--- src/rtl/fetch_pkg.sv ---
// Shared types and constants for the front-end fetch sequencer.
package fetch_pkg;

  typedef enum logic [1:0] {
    IDLE  = 2'd0,
    ISSUE = 2'd1,
    WAIT  = 2'd2
  } fetch_state_e;

  typedef struct packed {
    logic [31:0] pc;
    logic        single;
    logic        btb_hit;
    logic [31:0] btb_target;
    logic        btb_taken;
  } fetch_req_t;

  localparam logic [31:0] INST_BYTES = 32'd4;

  // Advance a PC by a number of instruction slots, wrapping mod 2^32.
  function automatic logic [31:0] pc_step(input logic [31:0] pc, input logic [1:0] slots);
    logic [31:0] step;
    step = (slots == 2'd2) ? (INST_BYTES << 1) : INST_BYTES;
    return pc + step;
  endfunction

endpackage

--- src/rtl/fetch_ctrl.sv ---
// Fetch sequencer: owns the PC, issues one imem request at a time and
// enqueues single or dual instruction words into the iq.
module fetch_ctrl
  import fetch_pkg::*;
#(
  parameter logic [31:0] RESET_PC      = 32'h0000_0000,
  parameter int unsigned FETCH_TIMEOUT = 64
) (
  input  logic        clk,
  input  logic        rst,
  output logic        imem_req,
  output logic [31:0] imem_addr,
  output logic        imem_dual,
  input  logic        imem_rvalid,
  input  logic [31:0] imem_rdata1,
  input  logic [31:0] imem_rdata2,
  input  logic        btb_hit,
  input  logic [31:0] btb_target,
  input  logic        btb_taken,
  input  logic        iq_full,
  input  logic        mispredict,
  input  logic [31:0] redirect_pc,
  input  logic        singlemode,
  output logic        inst1_in_valid,
  output logic        inst2_in_valid,
  output logic [31:0] inst1_in,
  output logic [31:0] inst2_in,
  output logic [31:0] inst1_in_pc4,
  output logic [31:0] inst2_in_pc4,
  output logic        in_branch_valid,
  output logic [31:0] in_btb_pc_predict,
  output logic        in_direct_predict,
  output logic        err_timeout
);

  localparam int CW = (FETCH_TIMEOUT > 2) ? $clog2(FETCH_TIMEOUT) : 1;
  localparam logic [CW-1:0] CNT_LIMIT = CW'(FETCH_TIMEOUT - 1);

  fetch_state_e  state_r;
  fetch_req_t    req_r;
  logic [31:0]   pc_r;
  logic          drop_r;
  logic [CW-1:0] cnt_r;

  logic          single_s;
  logic [31:0]   next_pc_s;

  // Width and next-PC decision for a request issued from the current PC.
  always_comb begin
    single_s  = singlemode | btb_hit | pc_r[2];
    next_pc_s = pc_step(pc_r, 2'd2);
    if (single_s) begin
      if (btb_hit && btb_taken) begin
        next_pc_s = btb_target;
      end else begin
        next_pc_s = pc_step(pc_r, 2'd1);
      end
    end else begin
      next_pc_s = pc_step(pc_r, 2'd2);
    end
  end

  // Sequencer state, request latch and all registered outputs.
  always_ff @(posedge clk or negedge rst) begin
    if (!rst) begin
      state_r           <= IDLE;
      pc_r              <= RESET_PC;
      drop_r            <= 1'b0;
      cnt_r             <= '0;
      req_r             <= '0;
      imem_req          <= 1'b0;
      imem_addr         <= 32'h0000_0000;
      imem_dual         <= 1'b0;
      inst1_in_valid    <= 1'b0;
      inst2_in_valid    <= 1'b0;
      inst1_in          <= 32'h0000_0000;
      inst2_in          <= 32'h0000_0000;
      inst1_in_pc4      <= 32'h0000_0000;
      inst2_in_pc4      <= 32'h0000_0000;
      in_branch_valid   <= 1'b0;
      in_btb_pc_predict <= 32'h0000_0000;
      in_direct_predict <= 1'b0;
      err_timeout       <= 1'b0;
    end else begin
      imem_req          <= 1'b0;
      inst1_in_valid    <= 1'b0;
      inst2_in_valid    <= 1'b0;
      in_branch_valid   <= 1'b0;
      in_direct_predict <= 1'b0;
      err_timeout       <= 1'b0;

      if (mispredict) begin
        // Redirect wins over everything; never issue in this cycle.
        pc_r <= redirect_pc;
        case (state_r)
          WAIT: begin
            if (imem_rvalid) begin
              drop_r  <= 1'b0;
              cnt_r   <= '0;
              state_r <= ISSUE;
            end else begin
              drop_r  <= 1'b1;
              cnt_r   <= (cnt_r >= CNT_LIMIT) ? cnt_r : cnt_r + 1'b1;
              state_r <= WAIT;
            end
          end
          ISSUE: begin
            drop_r  <= (drop_r && imem_rvalid) ? 1'b0 : drop_r;
            cnt_r   <= '0;
            state_r <= ISSUE;
          end
          default: begin
            cnt_r   <= '0;
            state_r <= ISSUE;
          end
        endcase
      end else begin
        case (state_r)
          IDLE: begin
            state_r <= ISSUE;
          end
          ISSUE: begin
            // A timed-out request is still outstanding until its late response drains.
            if (drop_r) begin
              drop_r <= imem_rvalid ? 1'b0 : 1'b1;
            end else if (!iq_full) begin
              imem_req  <= 1'b1;
              imem_addr <= pc_r;
              imem_dual <= ~single_s;
              req_r     <= '{pc: pc_r, single: single_s, btb_hit: btb_hit,
                             btb_target: btb_target, btb_taken: btb_taken};
              pc_r      <= next_pc_s;
              cnt_r     <= '0;
              state_r   <= WAIT;
            end else begin
              state_r <= ISSUE;
            end
          end
          WAIT: begin
            if (imem_rvalid) begin
              cnt_r   <= '0;
              state_r <= ISSUE;
              if (drop_r) begin
                drop_r <= 1'b0;
              end else begin
                inst1_in_valid <= 1'b1;
                inst1_in       <= imem_rdata1;
                inst1_in_pc4   <= pc_step(req_r.pc, 2'd1);
                if (req_r.single) begin
                  inst2_in_valid    <= 1'b0;
                  in_branch_valid   <= req_r.btb_hit;
                  in_btb_pc_predict <= req_r.btb_target;
                  in_direct_predict <= req_r.btb_taken;
                end else begin
                  inst2_in_valid <= 1'b1;
                  inst2_in       <= imem_rdata2;
                  inst2_in_pc4   <= pc_step(req_r.pc, 2'd2);
                end
              end
            end else if (cnt_r >= CNT_LIMIT) begin
              // Re-fetch the lost request unless it had already been redirected away.
              err_timeout <= 1'b1;
              drop_r      <= 1'b1;
              cnt_r       <= '0;
              state_r     <= ISSUE;
              pc_r        <= drop_r ? pc_r : req_r.pc;
            end else begin
              cnt_r <= cnt_r + 1'b1;
            end
          end
          default: begin
            state_r <= IDLE;
          end
        endcase
      end
    end
  end

endmodule

--- config.mk ---
export PLATFORM = asap7
export DESIGN_NAME = fetch_ctrl
export DESIGN_NICKNAME = d
export VERILOG_FILES = /design/src/rtl/fetch_pkg.sv /design/src/rtl/fetch_ctrl.sv
export SDC_FILE = /design/constraint.sdc
export NUM_CORES = 1
export LEC_CHECK = 0
export BUFFER_PORTS_ARGS = -buffer_cell BUFx2_ASAP7_75t_R
export CORE_UTILIZATION = 57
export CORNER = TC
export DETAILED_ROUTE_END_ITERATION = 10
export PLACE_DENSITY = 0.81
export SYNTH_ARGS = -nofsm -noshare
export SYNTH_HDL_FRONTEND = slang
export SYNTH_SLANG_ARGS = --single-unit
--- constraint.sdc ---
# times in ps, capacitances in fF
create_clock -name clk -period 530 [get_ports clk]
set_input_delay 0 -clock clk [delete_from_list [all_inputs] [get_ports clk]]
set_output_delay 0 -clock clk [all_outputs]
set_load 2 [all_outputs]
==> results of run 1 <==
==> cell families (layout without fill, tap and decap cells) <==
kind of cell | after synthesis | in the layout
AND/OR/NAND/NOR | 455 | 455
buffers and inverters | 398 | 1246
AO/OA/AOI/OAI | 466 | 466
other | 1 | 275
XOR/XNOR | 36 | 36
flip-flops | 275 | 275
==> worst max-delay path, delay by kind of cell (launching register included) <==
kind / cells / cell delay [ps]
AO/OA/AOI/OAI: 1 / 15
buffers and inverters: 5 / 170
flip-flops: 1 / 83
AND/OR/NAND/NOR: 3 / 155
==> power by group through the flow <==
stage | registers (mW) | clock network (mW) | logic (mW)
final | 0.957 | 0.604 | 1.10
after global routing | 0.965 | 0.620 | 1.13
after CTS | 0.944 | 0.595 | 1.04
after detailed placement | 0.955 | 0 | 0.927
after global placement | 0.952 | 0 | 0.917
after floorplan | 0.876 | 0 | 0.769
==> cells in the mapped netlist, drive strengths merged <==
cell / n
AO21: 203
AO222: 1
XOR2: 6
OA222: 1
OA31: 1
NOR2: 66
XNOR2: 30
TIEHI: 1
NAND2: 111
OR3: 54
OR4: 45
OR5: 12
AOI22: 3
AO22: 3
INV: 234
AND4: 2
AO221: 35
OAI22: 2
BUF: 164
OA22: 5
AO32: 13
OA211: 30
AOI211: 5
OR2: 27
DFFASRHQN: 275
OA21: 120
AND3: 77
AOI21: 4
OAI21: 39
OA33: 1
AND2: 61
==> state kept, by name (all words and copies together) (netlist names), 2 cells and up <==
register and count:
inst1_in 32, inst2_in_pc4 32, inst1_in_pc4 32, pc_r 32, in_btb_pc_predict 32, state_r 2
req_r 67, inst2_in 32, cnt_r 6
==> metrics by stage <==
stage	total power, mW	worst slack [ps]	cell area (um2)
floorplan	1.645	148.7	234.0
global route	2.718	13.72	306.4
global placement	1.869	92.65	252.6
detailed placement	1.882	87.91	252.6
finish	2.657	4.304	306.4
CTS	2.578	52.78	296.6
==> final timing paths <==
kind,from,endpoint,cells past startpoint
min reg2reg,inst1_in_pc4[21]$_DFFE_PN0P_,inst1_in_pc4[21]$_DFFE_PN0P_,1
max,state_r[0]$_DFFE_PN0P_,inst1_in[1]$_DFFE_PN0P_,9
max reg2reg,state_r[0]$_DFFE_PN0P_,inst1_in[1]$_DFFE_PN0P_,9
max in group asynchronous,rst,req_r[25]$_DFFE_PN0P_,8
min,imem_rdata2[14],inst2_in[14]$_DFFE_PN0P_,7
min in group asynchronous,rst,inst2_in[18]$_DFFE_PN0P_,7
==> layer usage <==
| layer | track usage [%] | share of wire [%] |
|---|---|---|
| M2 | 37.81 | 27 |
| M3 | 35.87 | 51 |
| M4 | 6.584 | 17 |
| M5 | 4.723 | 4.9 |
| M6 | 0 | 0.053 |
| M7 | 0 | 0 |
==> cell type report <==
type / count / area, um2
clock buffers: 60 / 10.05
clock inverters: 1 / 0.08748
fillers: 1601 / 75.70
inverters: 234 / 10.32
multi-input cells: 957 / 95.27
flip-flops and latches: 275 / 104.2
well taps: 144 / 4.199
tie cells: 275 / 12.03
repair buffers: 951 / 70.22
==> timing repair <==
action                                 in CTS  in global routing
hold buffers                              463                135
endpoints found under the hold margin     259                 81
setup buffers                               0                  0
==> flow_summary.json, run 1 <==
{
  "grt_max_degree": 113,
  "maxSlewViolCount": 75,
  "clock-skew-final_ps": 9.970,
  "die_area_um2": 472.4,
  "drt_wl_total_mm": 7.500,
  "setup_viol": 0,
  "wl_m4_mm": 1.282,
  "relSlewSlack_pct": -7.526,
  "synthAdderAreaFrac_pct": 0,
  "yosys.area.top_type": "DFFASRHQNx1",
  "cts_tree": "built",
  "p_per_area_mw_per_mm2": 8672,
  "syn_area_per_cell_um2": 0.1361,
  "cts_root_buf": "BUFx4",
  "syn_inst": 1631,
  "layout_commonest_cell": "BUFx2",
  "synth_top_cells_by_area": "DFFASRHQNx1 47%, AO21x1 8.0%, OA21x2 5.5%",
  "dp_cells": 2238,
  "switching_share_pct": 36.29,
  "ir_drop_uv": 3166,
  "diodes": 0,
  "row_count": 72,
  "r2r_slack_ps": 4,
  "clockBufferDepth": 3,
  "p_comb_share_pct": 41.2,
  "critical_path_required_ps": 610,
  "nNetsFinal": 2866,
  "dr_total_vias": 21416,
  "final_cells": 2897,
  "coreArea_um2": 382.1,
  "synthSimpleGateAreaFrac_pct": 18.40,
  "path_class": "reg2reg",
  "start_util_pct": 58.09,
  "synth_compound_area_share_pct": 21.89,
  "dpl.hpwl_mm": 4.200,
  "rsz0062_at_grt": "false",
  "drt_iter0_markers": 697,
  "grt_pass1_vias": 18380,
  "grt_overflow_total": 0,
  "routed-wl-m3_mm": 3.803,
  "path_cells": "INVx1, OR3x1, OR2x2, INVx3, BUFx3, AND2x2, BUFx2, AO21x1, BUFx2",
  "clk_pin_slew_ps": 17,
  "io_pins": 335,
  "yosysSeqAreaShare_pct": 46.96,
  "synth_area_um2": 222.0,
  "path_max_fanout": 104,
  "wire_per_inst_um": 2.589,
  "critPathArrivalTime_ps": 605,
  "synth_xor_area_share_pct": 2.621,
  "grt_pass1_wl_mm": 10.42,
  "synth_comb_area_leader": "compound AO/OA/AOI/OAI gates",
  "synth-seq-cells": 275,
  "worst_pin_slew_ps": 344.1,
  "max_cap_violations": 0,
  "hold_class": "in2reg",
  "cts_sinks": 275,
  "synth.distinct_cells": 36,
  "leakage_nw": 235.4,
  "dr.pass1.iters": 4,
  "fin_setup_tns_ps": 0,
  "drc_errors": 0,
  "startpoint_type": "flop",
  "fmax_ghz": 1.902,
  "cpMostUsedCell": "BUFx2",
  "synth_warnings": 1,
  "die_h_um": 21.73,
  "synth_top_area_share_pct": 46.96,
  "fin_crit_ps": 525.7,
  "layout-drive-gt1-share_pct": 47.11,
  "final_util_pct": 80.19,
  "cts_made_buffers": 36,
  "final.period_utilization_pct": 99.19,
  "ant_nets": 0,
  "m2_length_mm": 2.045,
  "outcome": "finished, violations left",
  "crit_path_top_delay_cell": "DFFASRHQNx1",
  "violations": "max-slew violations",
  "slowest_delay_ps": 83,
  "globalplace.congestion": 0.6078,
  "final_cell_mix": "940 x BUFx2, 275 x DFFASRHQNx1, 275 x TIEHIx1",
  "clock_latency_ps": 104,
  "netSwitchingPower_mw": 0.9644,
  "seq_power_share_pct": 36.0,
  "p_clk_share_pct": 22.7,
  "hold_slack_ps": 4.835,
  "area_growth_pct": 38.04,
  "ctsHtreeMaxLevel": 2,
  "die_w_um": 21.73,
  "internal_power_mw": 1.693,
  "portBuffers": 334,
  "hold_viol_final": 0,
  "vias_per_cell": 7.392,
  "track_usage_pct": 17.29,
  "crit_path_end_kind": "flop"
}
(Power assumes the default switching activity.)
==> run 2, diff against run 1 <==
Settings changed: SETUP_SLACK_MARGIN set to 40.0.
==> run 2 against run 1 <==
Net effect:
- the run still ends with max-slew violations unresolved
- sequential share of layout area about the same
- final cell count unchanged
- largest cell class unchanged
- power about the same
- die area unchanged
- sequential cell count unchanged
- combinational power about the same
- highest routed layer unchanged
- critical path depth unchanged
- sequential power about the same
- cell area about the same
- count of clock-buffer cells in the layout unchanged
==> flow_summary.json, run 2 (synthesized netlist as in run 1, its figures left out) <==
{
  "final_util_pct": 80.19,
  "fin_crit_ps": 506.8,
  "clock_latency_ps": 104,
  "worst_pin_slew_ps": 326.6,
  "p_comb_share_pct": 41.2,
  "largest_register_ff_count": 67,
  "clock-skew-final_ps": 9.920,
  "nNetsFinal": 2866,
  "layout_commonest_cell": "BUFx2",
  "internal_power_mw": 1.693,
  "routed-wl-m3_mm": 3.815,
  "globalplace.congestion": 0.6078,
  "start_util_pct": 58.09,
  "coreArea_um2": 382.1,
  "cts_tree": "built",
  "path_cells": "INVx1, OR3x1, OR2x2, INVx3, BUFx4, AND2x2, BUFx2, AO21x1, BUFx2",
  "drt_iter0_markers": 727,
  "m2_length_mm": 2.041,
  "dp_cells": 2238,
  "critical_path_required_ps": 610,
  "hold_slack_ps": 5.124,
  "layout-drive-gt1-share_pct": 47.11,
  "dpl.hpwl_mm": 4.200,
  "wl_m4_mm": 1.277,
  "cp_num_buf_inv": 5,
  "crit_path_top_delay_cell": "DFFASRHQNx1",
  "netSwitchingPower_mw": 0.9633,
  "violations": "max-slew violations",
  "p_clk_share_pct": 22.7,
  "diodes": 0,
  "ir_drop_uv": 3166,
  "wire_per_inst_um": 2.590,
  "final_cell_mix": "940 x BUFx2, 275 x DFFASRHQNx1, 275 x TIEHIx1",
  "grt_pass1_vias": 18380,
  "track_usage_pct": 17.29,
  "hold_viol_final": 0,
  "grt_max_degree": 113,
  "regMostFlops": "req_r",
  "die_w_um": 21.73,
  "vias_per_cell": 7.399,
  "hold_class": "in2reg",
  "switching_share_pct": 36.27,
  "final_cells": 2897,
  "critical-path-top-delay-family": "buffers and inverters",
  "leakage_nw": 235.4,
  "startpoint_type": "flop",
  "p_per_area_mw_per_mm2": 8668,
  "dr.pass1.iters": 4,
  "ctsHtreeMaxLevel": 2,
  "portBuffers": 334,
  "clockBufferDepth": 3,
  "rsz0062_at_grt": "false",
  "grt_overflow_total": 0,
  "outcome": "finished, violations left",
  "final.period_utilization_pct": 95.62,
  "critPathArrivalTime_ps": 586,
  "fmax_ghz": 1.973,
  "die_area_um2": 472.4,
  "die_h_um": 21.73,
  "row_count": 72,
  "area_growth_pct": 38.04,
  "seq_power_share_pct": 36.0,
  "power.total_mw": 2.656,
  "maxSlewViolCount": 11,
  "clk_pin_slew_ps": 17,
  "dr_total_vias": 21434,
  "path_max_fanout": 104,
  "drc_errors": 0,
  "io_pins": 335,
  "max_cap_violations": 0,
  "ant_nets": 0,
  "slowest_delay_ps": 83,
  "drt_wl_total_mm": 7.504,
  "cpMostUsedCell": "BUFx2",
  "fin_setup_tns_ps": 0,
  "cts_made_buffers": 36,
  "crit_path_end_kind": "flop",
  "grt_pass1_wl_mm": 10.42,
  "cts_sinks": 275,
  "cts_root_buf": "BUFx4",
  "setup_viol": 0,
  "relSlewSlack_pct": -2.062,
  "path_class": "reg2reg"
}
run 2: routing by layer:
metal  global-route usage [%]  part of all wire (%)  vias up
M7                          0                     0        -
M4                      6.584                    17      350
M1                          -                     -     7315
M6                          0                 0.093        0
M5                      4.723                   4.8       10
M2                      37.81                    27    11253
M3                      35.87                    51     2506
run 2: path summary, 6_finish.rpt:
path                                               from                      endpoint  slack (ps)  cells past startpoint
max                              state_r[0]$_DFFE_PN0P_       inst1_in[1]$_DFFE_PN0P_          23                      9
min                                     imem_rdata2[14]      inst2_in[14]$_DFFE_PN0P_           5                      7
max reg2reg                      state_r[0]$_DFFE_PN0P_       inst1_in[1]$_DFFE_PN0P_          23                      9
min reg2reg                inst1_in_pc4[21]$_DFFE_PN0P_  inst1_in_pc4[21]$_DFFE_PN0P_          59                      1
max in group asynchronous                           rst         req_r[25]$_DFFE_PN0P_         300                      8
min in group asynchronous                           rst         req_r[56]$_DFFE_PN0P_          19                      7
run 2: metrics by stage:
stage               setup slack, ps  area, um2
floorplan                     148.7      234.0
global placement              92.65      252.6
finish                        23.23      306.4
detailed placement            87.91      252.6
CTS                           52.78      296.6
global route                  36.06      306.4
run 2: worst register-to-register path, stage delays in order (launching register included):
cell and delay [ps]:
DFFASRHQNx1 83, INVx1 31, OR3x1 50, OR2x2 50
INVx3 17, BUFx4 70, AND2x2 126, BUFx2 21
AO21x1 16, BUFx2 22
run 2: repair_timing:
action / 4_1_cts / 5_1_grt
endpoints found under the hold margin: 259 / 81
setup endpoints to repair: 0 / 43
setup buffers: 0 / 0
hold buffers: 463 / 135
run 2: final cells by class:
| type | count | area, um2 |
|---|---|---|
| Timing Repair Buffer | 951 | 70.23 |
| Multi-Input combinational cell | 957 | 95.27 |
| Inverter | 234 | 10.32 |
| Clock buffer | 60 | 10.05 |
| Tap cell | 144 | 4.199 |
| Fill cell | 1601 | 75.68 |
| Sequential cell | 275 | 104.2 |
| Clock inverter | 1 | 0.08748 |
| Tie cell | 275 | 12.03 |
run 2: power groups by stage:
stage	combinational [mW]	sequential, mW	clock [mW]
after floorplan	0.769	0.876	0
after global placement	0.917	0.952	0
after detailed placement	0.927	0.955	0
after CTS	1.04	0.944	0.595
after global routing	1.13	0.965	0.620
final	1.10	0.957	0.604
==> run 3, diff against run 2 <==
Settings changed: CORE_ASPECT_RATIO set to 2.
==> run 3 against run 2 <==
Net effect:
- the flow now finishes without violations
- setup slack gained 58 ps
- first-iteration DRC count shrank 15%
- power shrank 8.7%
- maximum frequency grew 13%
- sequential share of layout area grew 1.2 points
- sequential cell count is the same
- final cell count shrank 2.9%
- critical endpoint is now inst2_in[5]$_DFFE_PN0P_
==> flow_summary.json, run 3 (synthesized netlist as in run 1, its figures left out) <==
{
  "p_per_area_mw_per_mm2": 8187,
  "p_comb_share_pct": 43.4,
  "grt_pass1_vias": 17859,
  "cts_root_buf": "BUFx8",
  "ctsHtreeMaxLevel": 1,
  "seq_power_share_pct": 38.8,
  "hold_slack_ps": 0.2850,
  "wire_per_inst_um": 2.253,
  "cpMostUsedCell": "BUFx2",
  "power.total_mw": 2.424,
  "ant_nets": 0,
  "setup_slack_ps": 81.07,
  "hold_class": "in2reg",
  "die_h_um": 29.91,
  "leakage_nw": 222.9,
  "grt_pass1_wl_mm": 9.430,
  "area_growth_pct": 33.40,
  "portBuffers": 334,
  "cts_made_buffers": 15,
  "final_cells": 2813,
  "n_fill_cell": 1823,
  "hp-start": "btb_target[5]",
  "worst_pin_slew_ps": 267.0,
  "path_class": "reg2reg",
  "track_usage_pct": 15.44,
  "row_count": 103,
  "fin_area_um2": 296.1,
  "critPathArrivalTime_ps": 515,
  "cts_tree": "built",
  "clock-skew-final_ps": 11.26,
  "layout_commonest_cell": "BUFx2",
  "grt_overflow_total": 0,
  "coreArea_um2": 385.9,
  "place_ws_ps": 108.6,
  "ff2ff_path_depth": 9,
  "cts_setup_buffers": 0,
  "dr_total_vias": 19782,
  "grt_max_degree": 126,
  "final_util_pct": 76.73,
  "dr.pass1.iters": 4,
  "r2r_slack_ps": 81,
  "die_area_um2": 477.2,
  "regMostFlops": "req_r",
  "maxSlewViolCount": 0,
  "dp_cells": 2301,
  "crit_path_top_delay_cell": "DFFASRHQNx1",
  "ir_drop_uv": 3876,
  "rsz0062_at_grt": "false",
  "fin_setup_tns_ps": 0,
  "cts_sinks": 275,
  "holdPathStages": 6,
  "dpl.hpwl_mm": 4.033,
  "internal_power_mw": 1.518,
  "place_area_um2": 254.4,
  "hold_viol_final": 0,
  "r2r_start": "state_r[0]$_DFFE_PN0P_",
  "path_max_fanout": 104,
  "die_w_um": 15.95,
  "io_pins": 335,
  "globalplace.congestion": 0.5958,
  "final.period_utilization_pct": 84.70,
  "clk_pin_slew_ps": 23,
  "setup_viol": 0,
  "layout-drive-gt1-share_pct": 44.11,
  "fin_crit_ps": 448.9,
  "diodes": 0,
  "start_util_pct": 57.52,
  "vias_per_cell": 7.032,
  "netSwitchingPower_mw": 0.9057,
  "switching_share_pct": 37.36,
  "nNetsFinal": 2734,
  "drt_iter0_markers": 620,
  "largest_register_ff_count": 67,
  "startpoint_type": "flop",
  "critical_path_required_ps": 596,
  "slowest_delay_ps": 84,
  "clockBufferDepth": 3,
  "p_clk_share_pct": 17.8,
  "r2r_end": "inst2_in[5]$_DFFE_PN0P_",
  "hold-path-endpoint": "req_r[6]$_DFFE_PN0P_",
  "fmax_ghz": 2.228,
  "path_cells": "INVx1, OR3x1, OR2x2, INVx3, BUFx6f, AND3x1, BUFx2, AO21x1, BUFx2",
  "crit_path_end_kind": "flop",
  "outcome": "finished, final reports clean",
  "max_cap_violations": 0,
  "relSlewSlack_pct": 16.56,
  "drc_errors": 0,
  "final_cell_mix": "818 x BUFx2, 275 x DFFASRHQNx1, 275 x TIEHIx1",
  "drt_wl_total_mm": 6.338,
  "clock_latency_ps": 90
}
run 3: final cells by class:
class | instances | area, um2 | share of cell area (%)
Clock inverter | 6 | 0.5832 | 0.1969
Tap cell | 206 | 6.007 | 2.029
Timing Repair Buffer | 840 | 62.45 | 21.09
Tie cell | 275 | 12.03 | 4.062
Inverter | 234 | 10.32 | 3.486
Clock buffer | 20 | 5.234 | 1.768
Multi-Input combinational cell | 957 | 95.25 | 32.17
Sequential cell | 275 | 104.2 | 35.20
run 3: how the worst max path moves through the flow:
stage,from,endpoint,cells after the start
floorplan,req_r[42]$_DFFE_PN0P_,inst1_in_pc4[31]$_DFFE_PN0P_,9
global placement,req_r[42]$_DFFE_PN0P_,inst1_in_pc4[31]$_DFFE_PN0P_,6
detailed placement,state_r[0]$_DFFE_PN0P_,pc_r[10]$_DFFE_PN0P_,7
CTS,state_r[0]$_DFFE_PN0P_,pc_r[10]$_DFFE_PN0P_,7
global route,state_r[0]$_DFFE_PN0P_,pc_r[10]$_DFFE_PN0P_,7
finish,state_r[0]$_DFFE_PN0P_,inst2_in[5]$_DFFE_PN0P_,9
run 3: repair_timing:
action / in CTS / in global routing
hold endpoints to repair: 229 / 20
setup endpoints to repair: 0 / 0
hold buffers: 466 / 19
run 3: layer usage:
metal	global-route usage, %	vias up	wire (um)
M1	-	7038	-
M2	34.52	10563	1842
M3	32.86	1964	3260
M4	4.835	217	1020
M5	3.363	0	214
M6	0	0	0
M7	0	-	0
run 3: power groups by stage:
stage                     registers (mW)  logic, mW  clock network [mW]
after detailed placement           0.951      0.932                   0
after global placement             0.947      0.925                   0
after CTS                          0.939       1.03               0.433
after floorplan                    0.876      0.769                   0
final                              0.941       1.05               0.431
after global routing               0.950       1.09               0.445
run 3: worst max-delay path: cells and delay by family (launching register included):
kind	cells	cell delay, ps
AOI/OAI and AO/OA	1	16
buffers and inverters	5	118
DFF	1	84
and+or+nand+nor	3	126
